## config.mk

```make
export PLATFORM = ihp-sg13g2
export DESIGN_NAME = oam_dma_ctrl
export DESIGN_NICKNAME = d
export VERILOG_FILES = /design/src/rtl/nes_bus_pkg.sv /design/src/rtl/nes_bus_mux.sv /design/src/rtl/oam_dma_ctrl.sv
export SDC_FILE = /design/constraint.sdc
export NUM_CORES = 1
export LEC_CHECK = 0
export BUFFER_PORTS_ARGS = -buffer_cell sg13g2_buf_2
export CORE_MARGIN = 24
export CORE_UTILIZATION = 35
export DETAILED_ROUTE_END_ITERATION = 8
export GPL_TIMING_DRIVEN = 0
export HOLD_SLACK_MARGIN = 0.15
export PLACE_DENSITY_LB_ADDON = 0.08
export SYNTH_ARGS = -nofsm -noshare
export SYNTH_HDL_FRONTEND = slang
export SYNTH_SLANG_ARGS = --single-unit
```

## constraint.sdc

```tcl
create_clock -name clk_ph1 -period 2.35 [get_ports clk_ph1]
set_input_delay 0.235 -clock clk_ph1 [delete_from_list [all_inputs] [get_ports clk_ph1]]
set_output_delay 0.235 -clock clk_ph1 [all_outputs]
set_load 0.05 [all_outputs]
```

## src/rtl/nes_bus_pkg.sv

```systemverilog
// Shared types and constants for the NES CPU-bus OAM DMA controller.
// OAM_DMA_DMC_ARB_EN adds the DMC sample-fetch states to the state enum.
package nes_bus_pkg;

  localparam logic [15:0] APU_DMA_REG  = 16'h4014;
  localparam logic [15:0] PPU_OAM_DATA = 16'h2004;

  // Value of the parity flop during a read (GET) or write (PUT) slot.
  localparam logic GET_SLOT = 1'b0;
  localparam logic PUT_SLOT = 1'b1;

  typedef enum logic [2:0] {
    IDLE,
    HALT,
    ALIGN,
    READ,
    WRITE
`ifdef OAM_DMA_DMC_ARB_EN
    ,
    DMC_RD,
    DMC_PUT
`endif
  } dma_state_e;

  typedef enum logic [1:0] {
    BUS_CPU,
    BUS_DMA,
    BUS_DMC
  } bus_sel_e;

endpackage

```

## src/rtl/nes_bus_mux.sv

```systemverilog
// System bus selector: the CPU, the OAM DMA engine or the DMC fetcher
// drives address, write data and direction.
module nes_bus_mux
  import nes_bus_pkg::*;
(
  input  bus_sel_e    sel,
  input  logic [15:0] cpu_addr,
  input  logic [7:0]  cpu_data_out,
  input  logic        cpu_r_nw,
  input  logic [15:0] dma_addr,
  input  logic [7:0]  dma_data,
  input  logic        dma_r_nw,
  input  logic [15:0] dmc_addr,
  output logic [15:0] bus_addr,
  output logic [7:0]  bus_data_out,
  output logic        bus_r_nw
);

  always_comb begin
    // NOTE: every output gets a default first so no path leaves it unassigned (no latch).
    bus_addr     = cpu_addr;
    bus_data_out = cpu_data_out;
    bus_r_nw     = cpu_r_nw;
    case (sel)
      BUS_DMA: begin
        bus_addr     = dma_addr;
        bus_data_out = dma_data;
        bus_r_nw     = dma_r_nw;
      end
      BUS_DMC: begin
        bus_addr = dmc_addr;
        bus_r_nw = 1'b1;
      end
      default: ;
    endcase
  end

endmodule

```

## src/rtl/oam_dma_ctrl.sv

```systemverilog
// NES sprite DMA: snoops $4014 writes, halts the 6502 via RDY and copies a
// 256-byte page to $2004. OAM_DMA_DMC_ARB_EN adds APU DMC fetch arbitration.
module oam_dma_ctrl
  import nes_bus_pkg::*;
#(
  parameter logic [15:0] DMA_REG_ADDR  = APU_DMA_REG,
  parameter logic [15:0] OAM_DATA_ADDR = PPU_OAM_DATA,
  parameter int          XFER_LEN      = 256
) (
  input  logic        clk_ph1,
  input  logic        rst,
  input  logic [15:0] cpu_addr,
  input  logic [7:0]  cpu_data_out,
  input  logic        cpu_r_nw,
  input  logic [7:0]  bus_data_in,
  output logic        rdy,
  output logic [15:0] bus_addr,
  output logic [7:0]  bus_data_out,
  output logic        bus_r_nw,
  output logic        dma_active,
`ifdef OAM_DMA_DMC_ARB_EN
  input  logic        dmc_req,
  input  logic [15:0] dmc_addr,
  output logic        dmc_ack,
  output logic [7:0]  dmc_data,
`endif
  output logic [8:0]  xfer_count
);

  dma_state_e  state, state_nxt;
  logic        parity;
  logic [7:0]  page;
  logic [7:0]  byte_q;
  logic [8:0]  count;
  logic        dma_trig;
  logic        trig_accept;
  logic        rd_oam;
  logic        last_byte;
  bus_sel_e    sel;
  logic [15:0] dma_addr;
  logic        dma_r_nw;
  logic [15:0] dmc_bus_addr;
  logic        steal;

`ifdef OAM_DMA_DMC_ARB_EN
  logic dmc_only;
  logic trig_pend;

  assign steal        = dmc_req;
  assign dmc_bus_addr = dmc_addr;
  assign dmc_data     = bus_data_in;
  // During a standalone fetch the CPU's $4014 write is held, not dropped.
  assign trig_accept  = dma_trig && (state == IDLE || dmc_only);
`else
  assign steal        = 1'b0;
  assign dmc_bus_addr = 16'h0000;
  assign trig_accept  = dma_trig && (state == IDLE);
`endif

  assign dma_trig   = (cpu_addr == DMA_REG_ADDR) && !cpu_r_nw;
  assign rd_oam     = (state == READ) && !steal;
  assign last_byte  = (count + 9'd1) == 9'(XFER_LEN);
  assign xfer_count = count;

  always_ff @(posedge clk_ph1 or posedge rst) begin
    // NOTE: sequential state uses non-blocking assignments so every flop samples pre-edge values.
    if (rst) state <= IDLE;
    else     state <= state_nxt;
  end

  always_ff @(posedge clk_ph1 or posedge rst) begin
    if (rst) begin
      parity <= GET_SLOT;
      page   <= '0;
      byte_q <= '0;
      count  <= '0;
`ifdef OAM_DMA_DMC_ARB_EN
      dmc_only  <= 1'b0;
      trig_pend <= 1'b0;
`endif
    end else begin
      parity <= ~parity;
      if (trig_accept) begin
        page  <= cpu_data_out;
        count <= '0;
      end
      if (rd_oam)          byte_q <= bus_data_in;
      if (state == WRITE)  count  <= count + 9'd1;
`ifdef OAM_DMA_DMC_ARB_EN
      if (state == IDLE) begin
        dmc_only <= dmc_req && !dma_trig;
      end else if (state == DMC_RD) begin
        dmc_only  <= 1'b0;
        trig_pend <= 1'b0;
      end else if (dmc_only && dma_trig) begin
        trig_pend <= 1'b1;
      end
`endif
    end
  end

  always_comb begin
    state_nxt = state;
    case (state)
      IDLE: begin
        if (dma_trig) state_nxt = HALT;
`ifdef OAM_DMA_DMC_ARB_EN
        else if (dmc_req) state_nxt = HALT;
`endif
      end
      // The halt cycle is the first stalled read; the bus is ours from the next one.
      HALT: begin
        if (cpu_r_nw) begin
          state_nxt = (parity == GET_SLOT) ? ALIGN : READ;
`ifdef OAM_DMA_DMC_ARB_EN
          if (dmc_only) state_nxt = (parity == GET_SLOT) ? ALIGN : DMC_RD;
`endif
        end
      end
      ALIGN: begin
        state_nxt = READ;
`ifdef OAM_DMA_DMC_ARB_EN
        if (dmc_only) state_nxt = DMC_RD;
`endif
      end
      READ: begin
        state_nxt = WRITE;
`ifdef OAM_DMA_DMC_ARB_EN
        if (dmc_req) state_nxt = DMC_PUT;
`endif
      end
      WRITE: state_nxt = last_byte ? IDLE : READ;
`ifdef OAM_DMA_DMC_ARB_EN
      DMC_PUT: state_nxt = READ;
      DMC_RD:  state_nxt = (trig_pend || dma_trig) ? HALT : IDLE;
`endif
      default: state_nxt = IDLE;
    endcase
  end

  always_comb begin
    rdy        = 1'b0;
    dma_active = 1'b0;
    sel        = BUS_CPU;
    dma_addr   = cpu_addr;
    dma_r_nw   = 1'b1;
`ifdef OAM_DMA_DMC_ARB_EN
    dmc_ack    = 1'b0;
`endif
    case (state)
      IDLE: rdy = 1'b1;
      ALIGN: begin
        dma_active = 1'b1;
        sel        = BUS_DMA;
      end
      READ: begin
        dma_active = 1'b1;
        sel        = steal ? BUS_DMC : BUS_DMA;
        dma_addr   = {page, count[7:0]};
`ifdef OAM_DMA_DMC_ARB_EN
        dmc_ack    = dmc_req;
`endif
      end
      WRITE: begin
        dma_active = 1'b1;
        sel        = BUS_DMA;
        dma_addr   = OAM_DATA_ADDR;
        dma_r_nw   = 1'b0;
      end
`ifdef OAM_DMA_DMC_ARB_EN
      DMC_RD: begin
        dma_active = 1'b1;
        sel        = BUS_DMC;
        dmc_ack    = 1'b1;
      end
      DMC_PUT: begin
        dma_active = 1'b1;
        sel        = BUS_DMA;
      end
`endif
      default: ;
    endcase
  end

  nes_bus_mux u_mux (
    .sel          (sel),
    .cpu_addr     (cpu_addr),
    .cpu_data_out (cpu_data_out),
    .cpu_r_nw     (cpu_r_nw),
    .dma_addr     (dma_addr),
    .dma_data     (byte_q),
    .dma_r_nw     (dma_r_nw),
    .dmc_addr     (dmc_bus_addr),
    .bus_addr     (bus_addr),
    .bus_data_out (bus_data_out),
    .bus_r_nw     (bus_r_nw)
  );

endmodule
```

* Word level (Yosys, flattened, before mapping)
Cells that the tools add are included.
Storage, ports and cells: flip-flop bits (word level) 29, output and inout port bits 36, logic and storage cells 39
Operators by class: add/sub/neg operators 1, equal/unequal tests 10, mux-type cells 15, bitwise gates (word level) 1, reductions and logical operators 7
Operators by type and width (count):
- 16-bit one-hot mux with 2 select lines | 2
- 9-bit 2-to-1 mux | 2
- 16-bit by 15-bit equality test with 1-bit output, second input constant | 1
- 3-bit one-hot mux with 5 select lines | 1
- 9-bit by 1-bit adder with 9-bit output, second input constant | 1
- 9-bit equality test, second input constant | 1
- 8-bit 2-to-1 mux | 1
- 3-bit by 2-bit equality test with 1-bit output, second input constant | 2
- 3-bit 2-to-1 mux | 2
- 1-bit 2-to-1 mux | 5
- 2-bit != test, second input constant | 2
- 3-bit by 1-bit equality test with 1-bit output, second input constant | 1
- 3-bit equality test, second input constant | 1
- 3-bit logical NOT | 1
- 3-bit OR reduction | 1
- 1-bit by 2-bit equality test with 1-bit output, second input constant | 1
- 1-bit logical AND | 2
- 2-bit 2-to-1 mux | 1
- 1-bit one-hot mux with 2 select lines | 1
- 2-bit AND reduction | 1
- 2-bit nonzero test | 1
- 1-bit equality test, second input constant | 1
- 1-bit logical NOT | 1
- 1-bit inverter | 1

* Depth between registers and ports, before layout
Gate-level depths: netlist of run 1.
depth in word-level cells 5, gate-level depth with buffers 6, depth with buffers taken out 5

* Cells and area by module
A second synthesis of run 1 with hierarchy kept.
Second synthesis, totals: cells, all modules 236, area total of the unflattened synthesis 4150.8 µm²
Modules (own cells, without submodules):
- oam_dma_ctrl | instances 1, cells an instance 169, area an instance 2835.3 µm², seq. area each 1420.7 µm²
- nes_bus_mux | instances 1, cells an instance 67, area an instance 1315.4 µm², seq. area each 0.0 µm²

* Worst setup path before layout of run 1
OpenSTA, ideal clock, no wires.
path kind register to output, start register state[1], end output port bus_data_out[0], arrival 1.246 ns, data required time 2.115 ns, path slack 0.869 ns, stages on the path, launching flop included 7, path through dfrbpq_1 -> nor2_1 -> and2_1 -> buf_1 -> or2_1 -> buf_2 -> mux2_1
On the way: word-level cells in the longest chain between the ends 5, elaborated cells between the ends (all ways) 7, those cells by class eq/ne: 4; mux: 2; reduce/logical: 1
RTL lines:
- start: declaration | RTL line oam_dma_ctrl.sv:30 | dma_state_e state, state_nxt;
- start signal: assignment | RTL line oam_dma_ctrl.sv:68 | else state <= state_nxt;
- 3-bit by 2-bit equality test with 1-bit output or 3-bit equality test (tied branches) | RTL line oam_dma_ctrl.sv:150 | case (state)
- 3-bit OR reduction (no line) *
- 1-bit 2-to-1 mux * | RTL line oam_dma_ctrl.sv:150
- 1-bit equality test * | RTL line nes_bus_mux.sv:24 | case (sel)
- 8-bit 2-to-1 mux * | RTL line nes_bus_mux.sv:24
- end: declaration | RTL line oam_dma_ctrl.sv:18 | output logic [7:0] bus_data_out,
Every way passes the cells marked *; elsewhere a longest branch is shown, timed or not.

* Final worst setup path of run 1
start register state[0], end output port bus_data_out[7]
The elaborated chain is that of the path after synthesis.

==> results of run 1 <==
==> per-layer routing <==
layer | track usage | share of wire
Metal2 | 0.143 | 0.54
Metal5 | 0 | 0
Metal4 | 0.00469 | 0.024
Metal3 | 0.0893 | 0.43
==> worst paths after layout <==
path,endpoint,slack (ns)
min in group asynchronous,xfer_count[7],0.48
max in group asynchronous,byte_q[4],1.57
max reg2reg,byte_q[0],0.91
min reg2reg,parity,0.24
max,bus_data_out[7],0.22
min,byte_q[7],0.20
==> layout by cell type (no fill, tap or decap), drive strengths merged, types with 8 or more instances in the layout <==
cell type and n:
mux2 24, nand2 20, buf 102, nor2 9, inv 22, o21ai 12
nor2b 8, a22oi 16, nand3 9, dfrbpq 29
==> sequential cells by signal, summed over array words and instances, names as in the netlist <==
signal / count
byte_q: 8
page: 8
parity: 1
state: 3
xfer_count: 9
==> worst reg2reg max path: stages (launching register included) <==
cell      delay, ns
dfrbpq_1       0.24
nor2b_1        0.17
nand2_1        0.14
inv_1          0.20
buf_1          0.15
buf_1          0.21
mux2_1         0.21
==> final cells by class <==
class	instances	area, um^2	area share
Clock inverter	3	16.3	0.00418
Timing Repair Buffer	86	751	0.192
Multi-Input combinational cell	127	1430	0.366
Inverter	19	103	0.0265
Sequential cell	29	1420	0.364
Clock buffer	9	131	0.0335
Buffer	7	52.6	0.0135
==> through the flow <==
| stage | hold slack (ns) | area [um^2] |
|---|---|---|
| detailed placement | 0.237 | 3760 |
| global placement | 0.234 | 3640 |
| global route | 0.183 | 3900 |
| floorplan | 0.224 | 3000 |
| finish | 0.205 | 3900 |
| CTS | 0.195 | 3900 |
==> power by group through the flow <==
stage	clock network [W]	logic, W	registers (W)
2_1_floorplan	0	0.000681	0.000976
3_3_place_gp	0	0.00101	0.000943
3_5_place_dp	0	0.00108	0.000914
4_1_cts	0.000275	0.00108	0.000911
5_1_grt	0.000297	0.00115	0.000923
6_report	0.000269	0.00107	0.000909
==> logic make-up (layout without fill, tap and decap cells) <==
group | count (synthesis) | count (layout)
AND/OR/NAND/NOR | 68 | 68
AO/OA/AOI/OAI | 32 | 32
flip-flops | 29 | 29
buffers and inverters | 26 | 124
multiplexers | 24 | 24
XOR/XNOR | 3 | 3
==> impl_metrics.py, run 1 <==
metrics = {
    "power": {
        "power.switching_w": 0.000891,
        "pwr-share-comb": 0.475,
        "vdd_drop_max_mv": 7.72,
        "switching_share": 0.397,
        "pwr-share-clk": 0.120,
        "power.total_w": 0.00225,
        "p_leak_nw": 276,
        "power_frac_seq": 0.405,
        "power.density_nw_per_um2": 575,
        "p_int_w": 0.00135,
    },
    "floorplanning": {
        "io_pins": 71,
        "die_h_um": 141,
        "n_tap_cell": 0,
        "row_count": 23,
        "die_area_um2": 19800,
        "core_um2": 8050,
        "start_util": 0.373,
        "die-width_um": 141,
    },
    "yosys": {
        "synth_top_area_frac": 0.473,
        "seq_area_frac_synth": 0.473,
        "synth-xor-area-share": 0.0145,
        "synth-compound-area-share": 0.107,
        "synthTopCellsByCount": "29 x dfrbpq_1, 24 x mux2_1, 20 x nand2_1, 19 x inv_1, 16 x a22oi_1",
        "ys_types": 25,
        "synth_cells": 182,
        "synth.most_common_cell": "dfrbpq_1",
        "synthFlopType": "dfrbpq_1",
        "synth_comb_area_leader": "simple AND/OR/NAND/NOR gates",
        "syn-cell-area_um2": 3000,
        "synth_nets": 217,
        "synthMuxAreaShare": 0.145,
        "synth_largest_area_cell": "dfrbpq_1",
        "synth-seq-cells": 29,
        "yosysWarnings": 1,
        "synth_area_leaders": "dfrbpq_1 47%, mux2_1 14%, a22oi_1 5.8%",
        "yosys.area_share.simple": 0.208,
        "syn_area_per_cell_um2": 16.5,
    },
    "setup_path": {
        "crit_fanout": 8,
        "startpoint": "state[0]",
        "crit_cells": 9,
        "end_kind": "output port",
        "arrival_ns": 1.89,
        "crit_path_start_kind": "register",
        "crit_top_cell": "buf_1",
        "cpMaxStageDelayCell": "nor2_1",
        "critical_path_buf_inv_count": 5,
        "path_class": "register to output port",
        "r2r_start": "state[1]",
        "slowest_delay_ns": 0.24,
        "worstRegToRegCells": 6,
        "cp_top_family": "buffers and inverters",
        "path_cells": "nor2_1 -> and2_1 -> buf_1 -> buf_1 -> or2_1 -> buf_2 -> buf_1 -> mux2_1 -> buf_2",
        "required_ns": 2.12,
    },
    "timing": {
        "setup_viol": 0,
        "maxSlewViolCount": 0,
        "drv_fanout": 0,
        "worst_slew_pin_slew_ns": 0.305,
        "max_slew_margin": 0.879,
        "hold_violations": 0,
        "grt_setup_unrepaired": "no",
        "setup_tns_ns": 0,
        "timing.final.crit_share": 0.905,
        "fin_ws_ns": 0.224,
        "period_needed_ns": 2.13,
        "finalClockSkew_ns": 0.00496,
        "fmax_ghz": 0.470,
    },
    "clock_network": {
        "cts_tree": "done",
        "numCtsBuffers": 9,
        "htree_num_levels": 3,
        "clk_latency_ns": 0.22,
        "clk_path_buf_depth": 2,
        "clkTransAtPathRegs_ns": 0.03,
        "cts_resized": 0,
        "hold_buffers": 0,
        "cts_setup_buffers": 0,
        "cts_root_buf": "buf_4",
        "clock_sinks": 29,
    },
    "route": {
        "dr.first_iter.drc_count": 100,
        "wl_metal3_um": 3480,
        "drtAntennaViolNets": 0,
        "via_count": 1598,
        "viasPerCell": 5.71,
        "metal2_length_um": 4390,
        "drt-total-wl_um": 8060,
        "wl_per_cell_um": 28.8,
        "drt_drc_violations_left": 0,
        "first_pass_iters": 4,
        "wl_metal4_um": 190,
    },
    "finish": {
        "drive_gt1_frac": 0.293,
        "stdcell_count": 280,
        "area_growth_pct": 29.9,
        "n_fill_cell": 504,
        "postLayoutCoreUtil": 0.485,
        "layout.nets": 314,
        "diodes": 0,
    },
    "grt": {
        "grt_overflow_total": 0,
        "grt_max_degree": 9,
        "antenna_found_initial": 0,
        "grt_pass1_wl_um": 12100,
        "grt_util_all_layers": 0.0576,
        "grt_pass1_vias": 1780,
    },
    "worst_hold_path": {
        "min_from": "bus_data_in[7]",
        "whs_path_depth": 2,
        "hold_path.class": "input port to register",
    },
    "placement": {
        "placedCellCount": 268,
        "hpwl_um": 6580,
        "place.port_buffers": 70,
        "gp_congestion": 0.534,
        "post-place-ws_ns": 0.465,
    },
    "job": {
        "drv_cap": 0,
    },
    "outcome": {
        "status": "completed",
    },
}
Power figures use the tool's default switching activity.
==> run 2, diff against run 1 <==
--- a/config.mk
+++ b/config.mk
@@ -9,9 +9,8 @@
 export CORE_MARGIN = 24
 export CORE_UTILIZATION = 35
 export DETAILED_ROUTE_END_ITERATION = 8
-export GPL_TIMING_DRIVEN = 0
 export HOLD_SLACK_MARGIN = 0.15
-export PLACE_DENSITY_LB_ADDON = 0.08
+export PLACE_DENSITY = 0.71
 export SYNTH_ARGS = -nofsm -noshare
 export SYNTH_HDL_FRONTEND = slang
 export SYNTH_SLANG_ARGS = --single-unit
==> run 2 against run 1 <==
  * Cell count fell by 2.1%
  * Worst hold slack improved by 0.0020 ns
  * Via count decreased by 1.4%
  * Critical path type unchanged
  * Critical endpoint unchanged
  * Largest power group unchanged
==> impl_metrics.py, run 2 (same netlist as run 1, synthesis figures left out) <==
metrics = {
    "route": {
        "viasPerCell": 5.75,
        "drt_drc_violations_left": 0,
        "metal2_length_um": 3700,
        "dr.first_iter.drc_count": 75,
        "wl_metal3_um": 3870,
        "drtAntennaViolNets": 0,
        "wl_per_cell_um": 28.1,
        "wl_metal4_um": 128,
        "first_pass_iters": 4,
        "via_count": 1576,
        "drt-total-wl_um": 7690,
    },
    "finish": {
        "final_cell_mix": "70 x buf_2, 29 x dfrbpq_1, 24 x mux2_1",
        "diodes": 0,
        "stdcell_count": 274,
        "layout_commonest_cell": "buf_2",
        "largest_reg_flops": 9,
        "area_growth_pct": 28.4,
        "final_cell_area_um2": 3860,
        "layout.nets": 308,
        "drive_gt1_frac": 0.296,
        "n_fill_cell": 496,
    },
    "timing": {
        "drv_fanout": 0,
        "fmax_ghz": 0.558,
        "maxSlewViolCount": 0,
        "grt_setup_unrepaired": "no",
        "holdWs_ns": 0.207,
        "period_needed_ns": 1.79,
        "worst_slew_pin_slew_ns": 0.317,
        "setup_viol": 0,
        "timing.final.crit_share": 0.762,
        "fin_ws_ns": 0.558,
        "hold_violations": 0,
        "max_slew_margin": 0.873,
        "setup_tns_ns": 0,
        "finalClockSkew_ns": 0.00463,
    },
    "grt": {
        "grt_pass1_wl_um": 11700,
        "grt_overflow_total": 0,
        "grt_max_degree": 9,
        "antenna_found_initial": 0,
        "grt_util_all_layers": 0.0557,
        "grt_pass1_vias": 1745,
    },
    "clock_network": {
        "cts_setup_buffers": 0,
        "clk_path_buf_depth": 2,
        "clock_sinks": 29,
        "hold_buffers": 0,
        "cts_resized": 0,
        "numCtsBuffers": 9,
        "cts_root_buf": "buf_4",
        "cts_tree": "done",
        "clkTransAtPathRegs_ns": 0.04,
        "htree_num_levels": 3,
        "clk_latency_ns": 0.22,
    },
    "floorplanning": {
        "die_area_um2": 19800,
        "start_util": 0.373,
        "die_h_um": 141,
        "core_um2": 8050,
        "n_tap_cell": 0,
        "die-width_um": 141,
        "io_pins": 71,
        "row_count": 23,
    },
    "worst_hold_path": {
        "min_from": "bus_data_in[6]",
        "whs_path_depth": 2,
        "hold_path.class": "input port to register",
    },
    "setup_path": {
        "slowest_delay_ns": 0.24,
        "arrival_ns": 1.56,
        "crit_cells": 6,
        "path_class": "register to output port",
        "path_cells": "nor2_1 -> and2_1 -> or2_1 -> buf_1 -> mux2_1 -> buf_2",
        "startpoint": "state[1]",
        "critical_path_buf_inv_count": 2,
        "endpoint": "bus_data_out[7]",
        "crit_path_start_kind": "register",
        "cp_top_family": "simple AND/OR/NAND/NOR gates",
        "r2r_setup_slack_ns": 0.89,
        "cpMaxStageDelayCell": "nor2_1",
        "required_ns": 2.12,
        "worstRegToRegCells": 6,
        "r2r_start": "state[1]",
        "end_kind": "output port",
        "rr_endpoint": "byte_q[5]",
        "crit_fanout": 8,
    },
    "power": {
        "switching_share": 0.396,
        "vdd_drop_max_mv": 4.82,
        "power_frac_seq": 0.413,
        "p_leak_nw": 279,
        "power.switching_w": 0.000877,
        "p_int_w": 0.00134,
        "power.density_nw_per_um2": 575,
        "pwr-share-clk": 0.118,
        "pwr-share-comb": 0.469,
    },
    "placement": {
        "placedCellCount": 262,
        "post-place-ws_ns": 0.796,
        "hpwl_um": 6320,
        "gp_congestion": 0.570,
        "place.port_buffers": 70,
        "place_area_um2": 3710,
    },
    "outcome": {
        "status": "completed",
    },
    "job": {
        "drv_cap": 0,
    },
}
==> run 2: cell type report <==
| class | count | area, um^2 | share of cell area |
|---|---|---|---|
| Clock buffer | 9 | 131 | 0.0339 |
| Clock inverter | 3 | 16.3 | 0.00423 |
| Timing Repair Buffer | 87 | 758 | 0.197 |
| Multi-Input combinational cell | 127 | 1430 | 0.370 |
| Sequential cell | 29 | 1420 | 0.368 |
| Inverter | 19 | 103 | 0.0268 |
==> run 2: layer usage <==
layer	global-route usage	share of wire	vias to the layer above
Metal1	-	-	843
Metal2	0.121	0.48	711
Metal3	0.103	0.50	22
Metal4	0	0.017	0
Metal5	0	0	-
==> run 2: worst min path at each step <==
stage / end / slack (ns)
after CTS: byte_q[6] / 0.19
after detailed placement: parity / 0.24
final: byte_q[6] / 0.21
after global routing: byte_q[1] / 0.18
after floorplan: parity / 0.22
after global placement: parity / 0.24
==> run 2: metrics by stage <==
step                      total power, W  utilization
after detailed placement         0.00197        0.461
after global routing             0.00234        0.479
final                            0.00222        0.479
after floorplan                  0.00166            -
after CTS                        0.00224        0.479
after global placement           0.00196        0.461
==> run 2: power by group through the flow <==
stage	Clock, W	Combinational [W]	Sequential (W)
after global routing	0.000299	0.00111	0.000928
after CTS	0.000271	0.00105	0.000916
final	0.000263	0.00104	0.000915
after floorplan	0	0.000681	0.000976
after global placement	0	0.00104	0.000918
after detailed placement	0	0.00105	0.000919
==> run 3, diff against run 2 <==
--- a/config.mk
+++ b/config.mk
@@ -5,6 +5,7 @@
 export SDC_FILE = /design/constraint.sdc
 export NUM_CORES = 1
 export LEC_CHECK = 0
+export ABC_AREA = 1
 export BUFFER_PORTS_ARGS = -buffer_cell sg13g2_buf_2
 export CORE_MARGIN = 24
 export CORE_UTILIZATION = 35
==> constraint.sdc (replaced) <==
create_clock -name clk_ph1 -period 1.8 [get_ports clk_ph1]
set_input_delay 0.18 -clock clk_ph1 [delete_from_list [all_inputs] [get_ports clk_ph1]]
set_output_delay 0.18 -clock clk_ph1 [all_outputs]
set_load 0.05 [all_outputs]
==> run 3 against run 2 <==
  * Global-route usage is 0.21 points lower
  * Final area is 3.4% higher
  * Wire length is 2.9% lower
  * Synthesized area is 0.24% lower
  * Sequential share of layout area is 1.2 points lower
  * Critical path type unchanged
  * Largest cell class is now sequential cells
==> impl_metrics.py, run 3 <==
metrics = {
    "outcome": {
        "status": "completed",
    },
    "clock_network": {
        "clk_latency_ns": 0.22,
        "htree_num_levels": 3,
        "clkTransAtPathRegs_ns": 0.04,
        "numCtsBuffers": 9,
        "clk_path_buf_depth": 2,
        "cts_root_buf": "buf_4",
        "cts_tree": "done",
        "clock_sinks": 29,
    },
    "timing": {
        "setup_tns_ns": 0,
        "timing.final.crit_share": 0.900,
        "max_slew_margin": 0.895,
        "finalClockSkew_ns": 0.00213,
        "worst_slew_pin_slew_ns": 0.263,
        "fmax_ghz": 0.617,
        "maxSlewViolCount": 0,
        "grt_setup_unrepaired": "no",
        "setup_viol": 0,
        "holdWs_ns": 0.153,
        "period_needed_ns": 1.62,
        "hold_violations": 0,
        "drv_fanout": 0,
        "fin_ws_ns": 0.180,
    },
    "finish": {
        "drive_gt1_frac": 0.275,
        "final_cell_mix": "70 x buf_2, 43 x nand2_1, 42 x o21ai_1",
        "layout_commonest_cell": "buf_2",
        "diodes": 0,
        "n_fill_cell": 480,
        "area_growth_pct": 33.1,
        "largest_reg_flops": 9,
        "stdcell_count": 316,
        "layout.nets": 350,
    },
    "setup_path": {
        "crit_cells": 10,
        "required_ns": 1.62,
        "path_class": "register to output port",
        "crit_path_start_kind": "register",
        "path_cells": "inv_1 -> nor2_1 -> inv_1 -> nor2_2 -> buf_1 -> nor2_1 -> buf_1 -> nand2_1 -> o21ai_1 -> buf_2",
        "cpMaxStageDelayCell": "buf_1",
        "crit_fanout": 8,
        "critical_path_buf_inv_count": 5,
        "worstRegToRegCells": 7,
        "arrival_ns": 1.44,
        "slowest_delay_ns": 0.22,
        "end_kind": "output port",
        "cp_top_family": "buffers and inverters",
    },
    "floorplanning": {
        "start_util": 0.374,
        "io_pins": 71,
        "die_h_um": 141,
        "core_um2": 8010,
        "row_count": 23,
        "n_tap_cell": 0,
        "die_area_um2": 19800,
        "die-width_um": 141,
    },
    "grt": {
        "grt_pass1_vias": 1725,
        "antenna_found_initial": 0,
        "grt_overflow_total": 0,
        "grt_util_all_layers": 0.0536,
        "grt_max_degree": 9,
        "grt_pass1_wl_um": 11300,
    },
    "route": {
        "wl_per_cell_um": 23.6,
        "wl_metal4_um": 139,
        "first_pass_iters": 4,
        "via_count": 1698,
        "drt_drc_violations_left": 0,
        "viasPerCell": 5.37,
        "wl_metal3_um": 3740,
        "drt-total-wl_um": 7470,
        "drtAntennaViolNets": 0,
        "dr.first_iter.drc_count": 66,
        "metal2_length_um": 3590,
    },
    "yosys": {
        "synthFlopType": "dfrbpq_1",
        "syn_area_per_cell_um2": 14.1,
        "ys_types": 22,
        "synth_area_leaders": "dfrbpq_1 47%, o21ai_1 13%, nand2_1 10%",
        "synth_cells": 213,
        "synth_nets": 248,
        "synth-seq-cells": 29,
        "yosysWarnings": 1,
        "synth_top_area_frac": 0.474,
        "synth_largest_area_cell": "dfrbpq_1",
        "synth.most_common_cell": "nand2_1",
        "synthTopCellsByCount": "43 x nand2_1, 42 x o21ai_1, 38 x inv_1, 29 x dfrbpq_1, 10 x nor2_1",
        "syn-cell-area_um2": 3000,
        "seq_area_frac_synth": 0.474,
    },
    "placement": {
        "gp_congestion": 0.583,
        "hpwl_um": 6220,
        "place.port_buffers": 70,
        "placedCellCount": 291,
        "post-place-ws_ns": 0.296,
    },
    "power": {
        "power.total_w": 0.00305,
        "vdd_drop_max_mv": 8.15,
        "p_leak_nw": 274,
        "power.density_nw_per_um2": 764,
    },
    "job": {
        "drv_cap": 0,
    },
    "worst_hold_path": {
        "whs_path_depth": 3,
        "hold_path.class": "input port to register",
    },
}
run 3: changes by cell type after synthesis, moves of 5 or more:
cell and delta:
nand2_1 +23, nor2b_1 -8, mux2_1 -16, a21oi_1 +6
buf_1 -6, o21ai_1 +30, a22oi_1 -15, inv_1 +19
nand4_1 -5
run 3: area by class of cell:
class	instances	area, um^2	area share
multi-input cells	138	1270	0.318
flip-flops and latches	29	1420	0.356
inverters	39	214	0.0537
clock buffers	9	131	0.0328
repair buffers	98	938	0.235
clock inverters	3	16.3	0.00409
run 3: layer usage:
| metal | up-vias | part of all wire | global-route usage |
|---|---|---|---|
| Metal5 | - | 0 | 0 |
| Metal4 | 0 | 0.019 | 0.00164 |
| Metal3 | 20 | 0.50 | 0.0900 |
| Metal2 | 765 | 0.48 | 0.127 |
| Metal1 | 913 | - | - |
run 3: cells by family (layout without fill, tap and decap cells):
logic type	count (synthesis)	after routing	synth area share
and+or+nand+nor	77	77	0.212
buffers and inverters	46	149	0.103
muxes	8	8	0.0484
DFF	29	29	0.474
AOI/OAI and AO/OA	53	53	0.162
run 3: worst register-to-register path: cells and delay by family, from the launching register on:
| kind | cells | stage delay [ns] |
|---|---|---|
| muxes | 1 | 0.20 |
| and+or+nand+nor | 2 | 0.16 |
| buffers and inverters | 4 | 0.51 |
| DFF | 1 | 0.22 |
run 3: timing repair:
item                       in CTS  in global routing
setup buffers                   0                  2
hold endpoints to repair       10                  1
gates resized for setup         0                  0
setup endpoints to repair       0                  7
hold buffers                   10                  1
run 3: through the flow:
step                      utilization  instance area [um^2]
final                           0.498                  3990
after CTS                       0.494                  3960
after floorplan                     -                  3000
after global placement          0.455                  3650
after global routing            0.498                  3990
after detailed placement        0.455                  3650
run 3: power by group:
group	internal (W)	total (W)	switching [W]
sequential	0.00116	0.00126	0.000103
clock	0.000187	0.000344	0.000157
combinational	0.000427	0.00144	0.00102
run 3: path summary, 6_finish.rpt:
path                                 startpoint       endpoint  slack, ns
min in group asynchronous                   rst      byte_q[2]       0.25
max in group asynchronous                   rst  xfer_count[0]       1.08
worst max register to register         state[1]      byte_q[7]       0.60
worst min-delay path            cpu_data_out[2]        page[2]       0.15
worst max-delay path                   state[1]    bus_addr[8]       0.18
worst min register to register           parity         parity       0.24
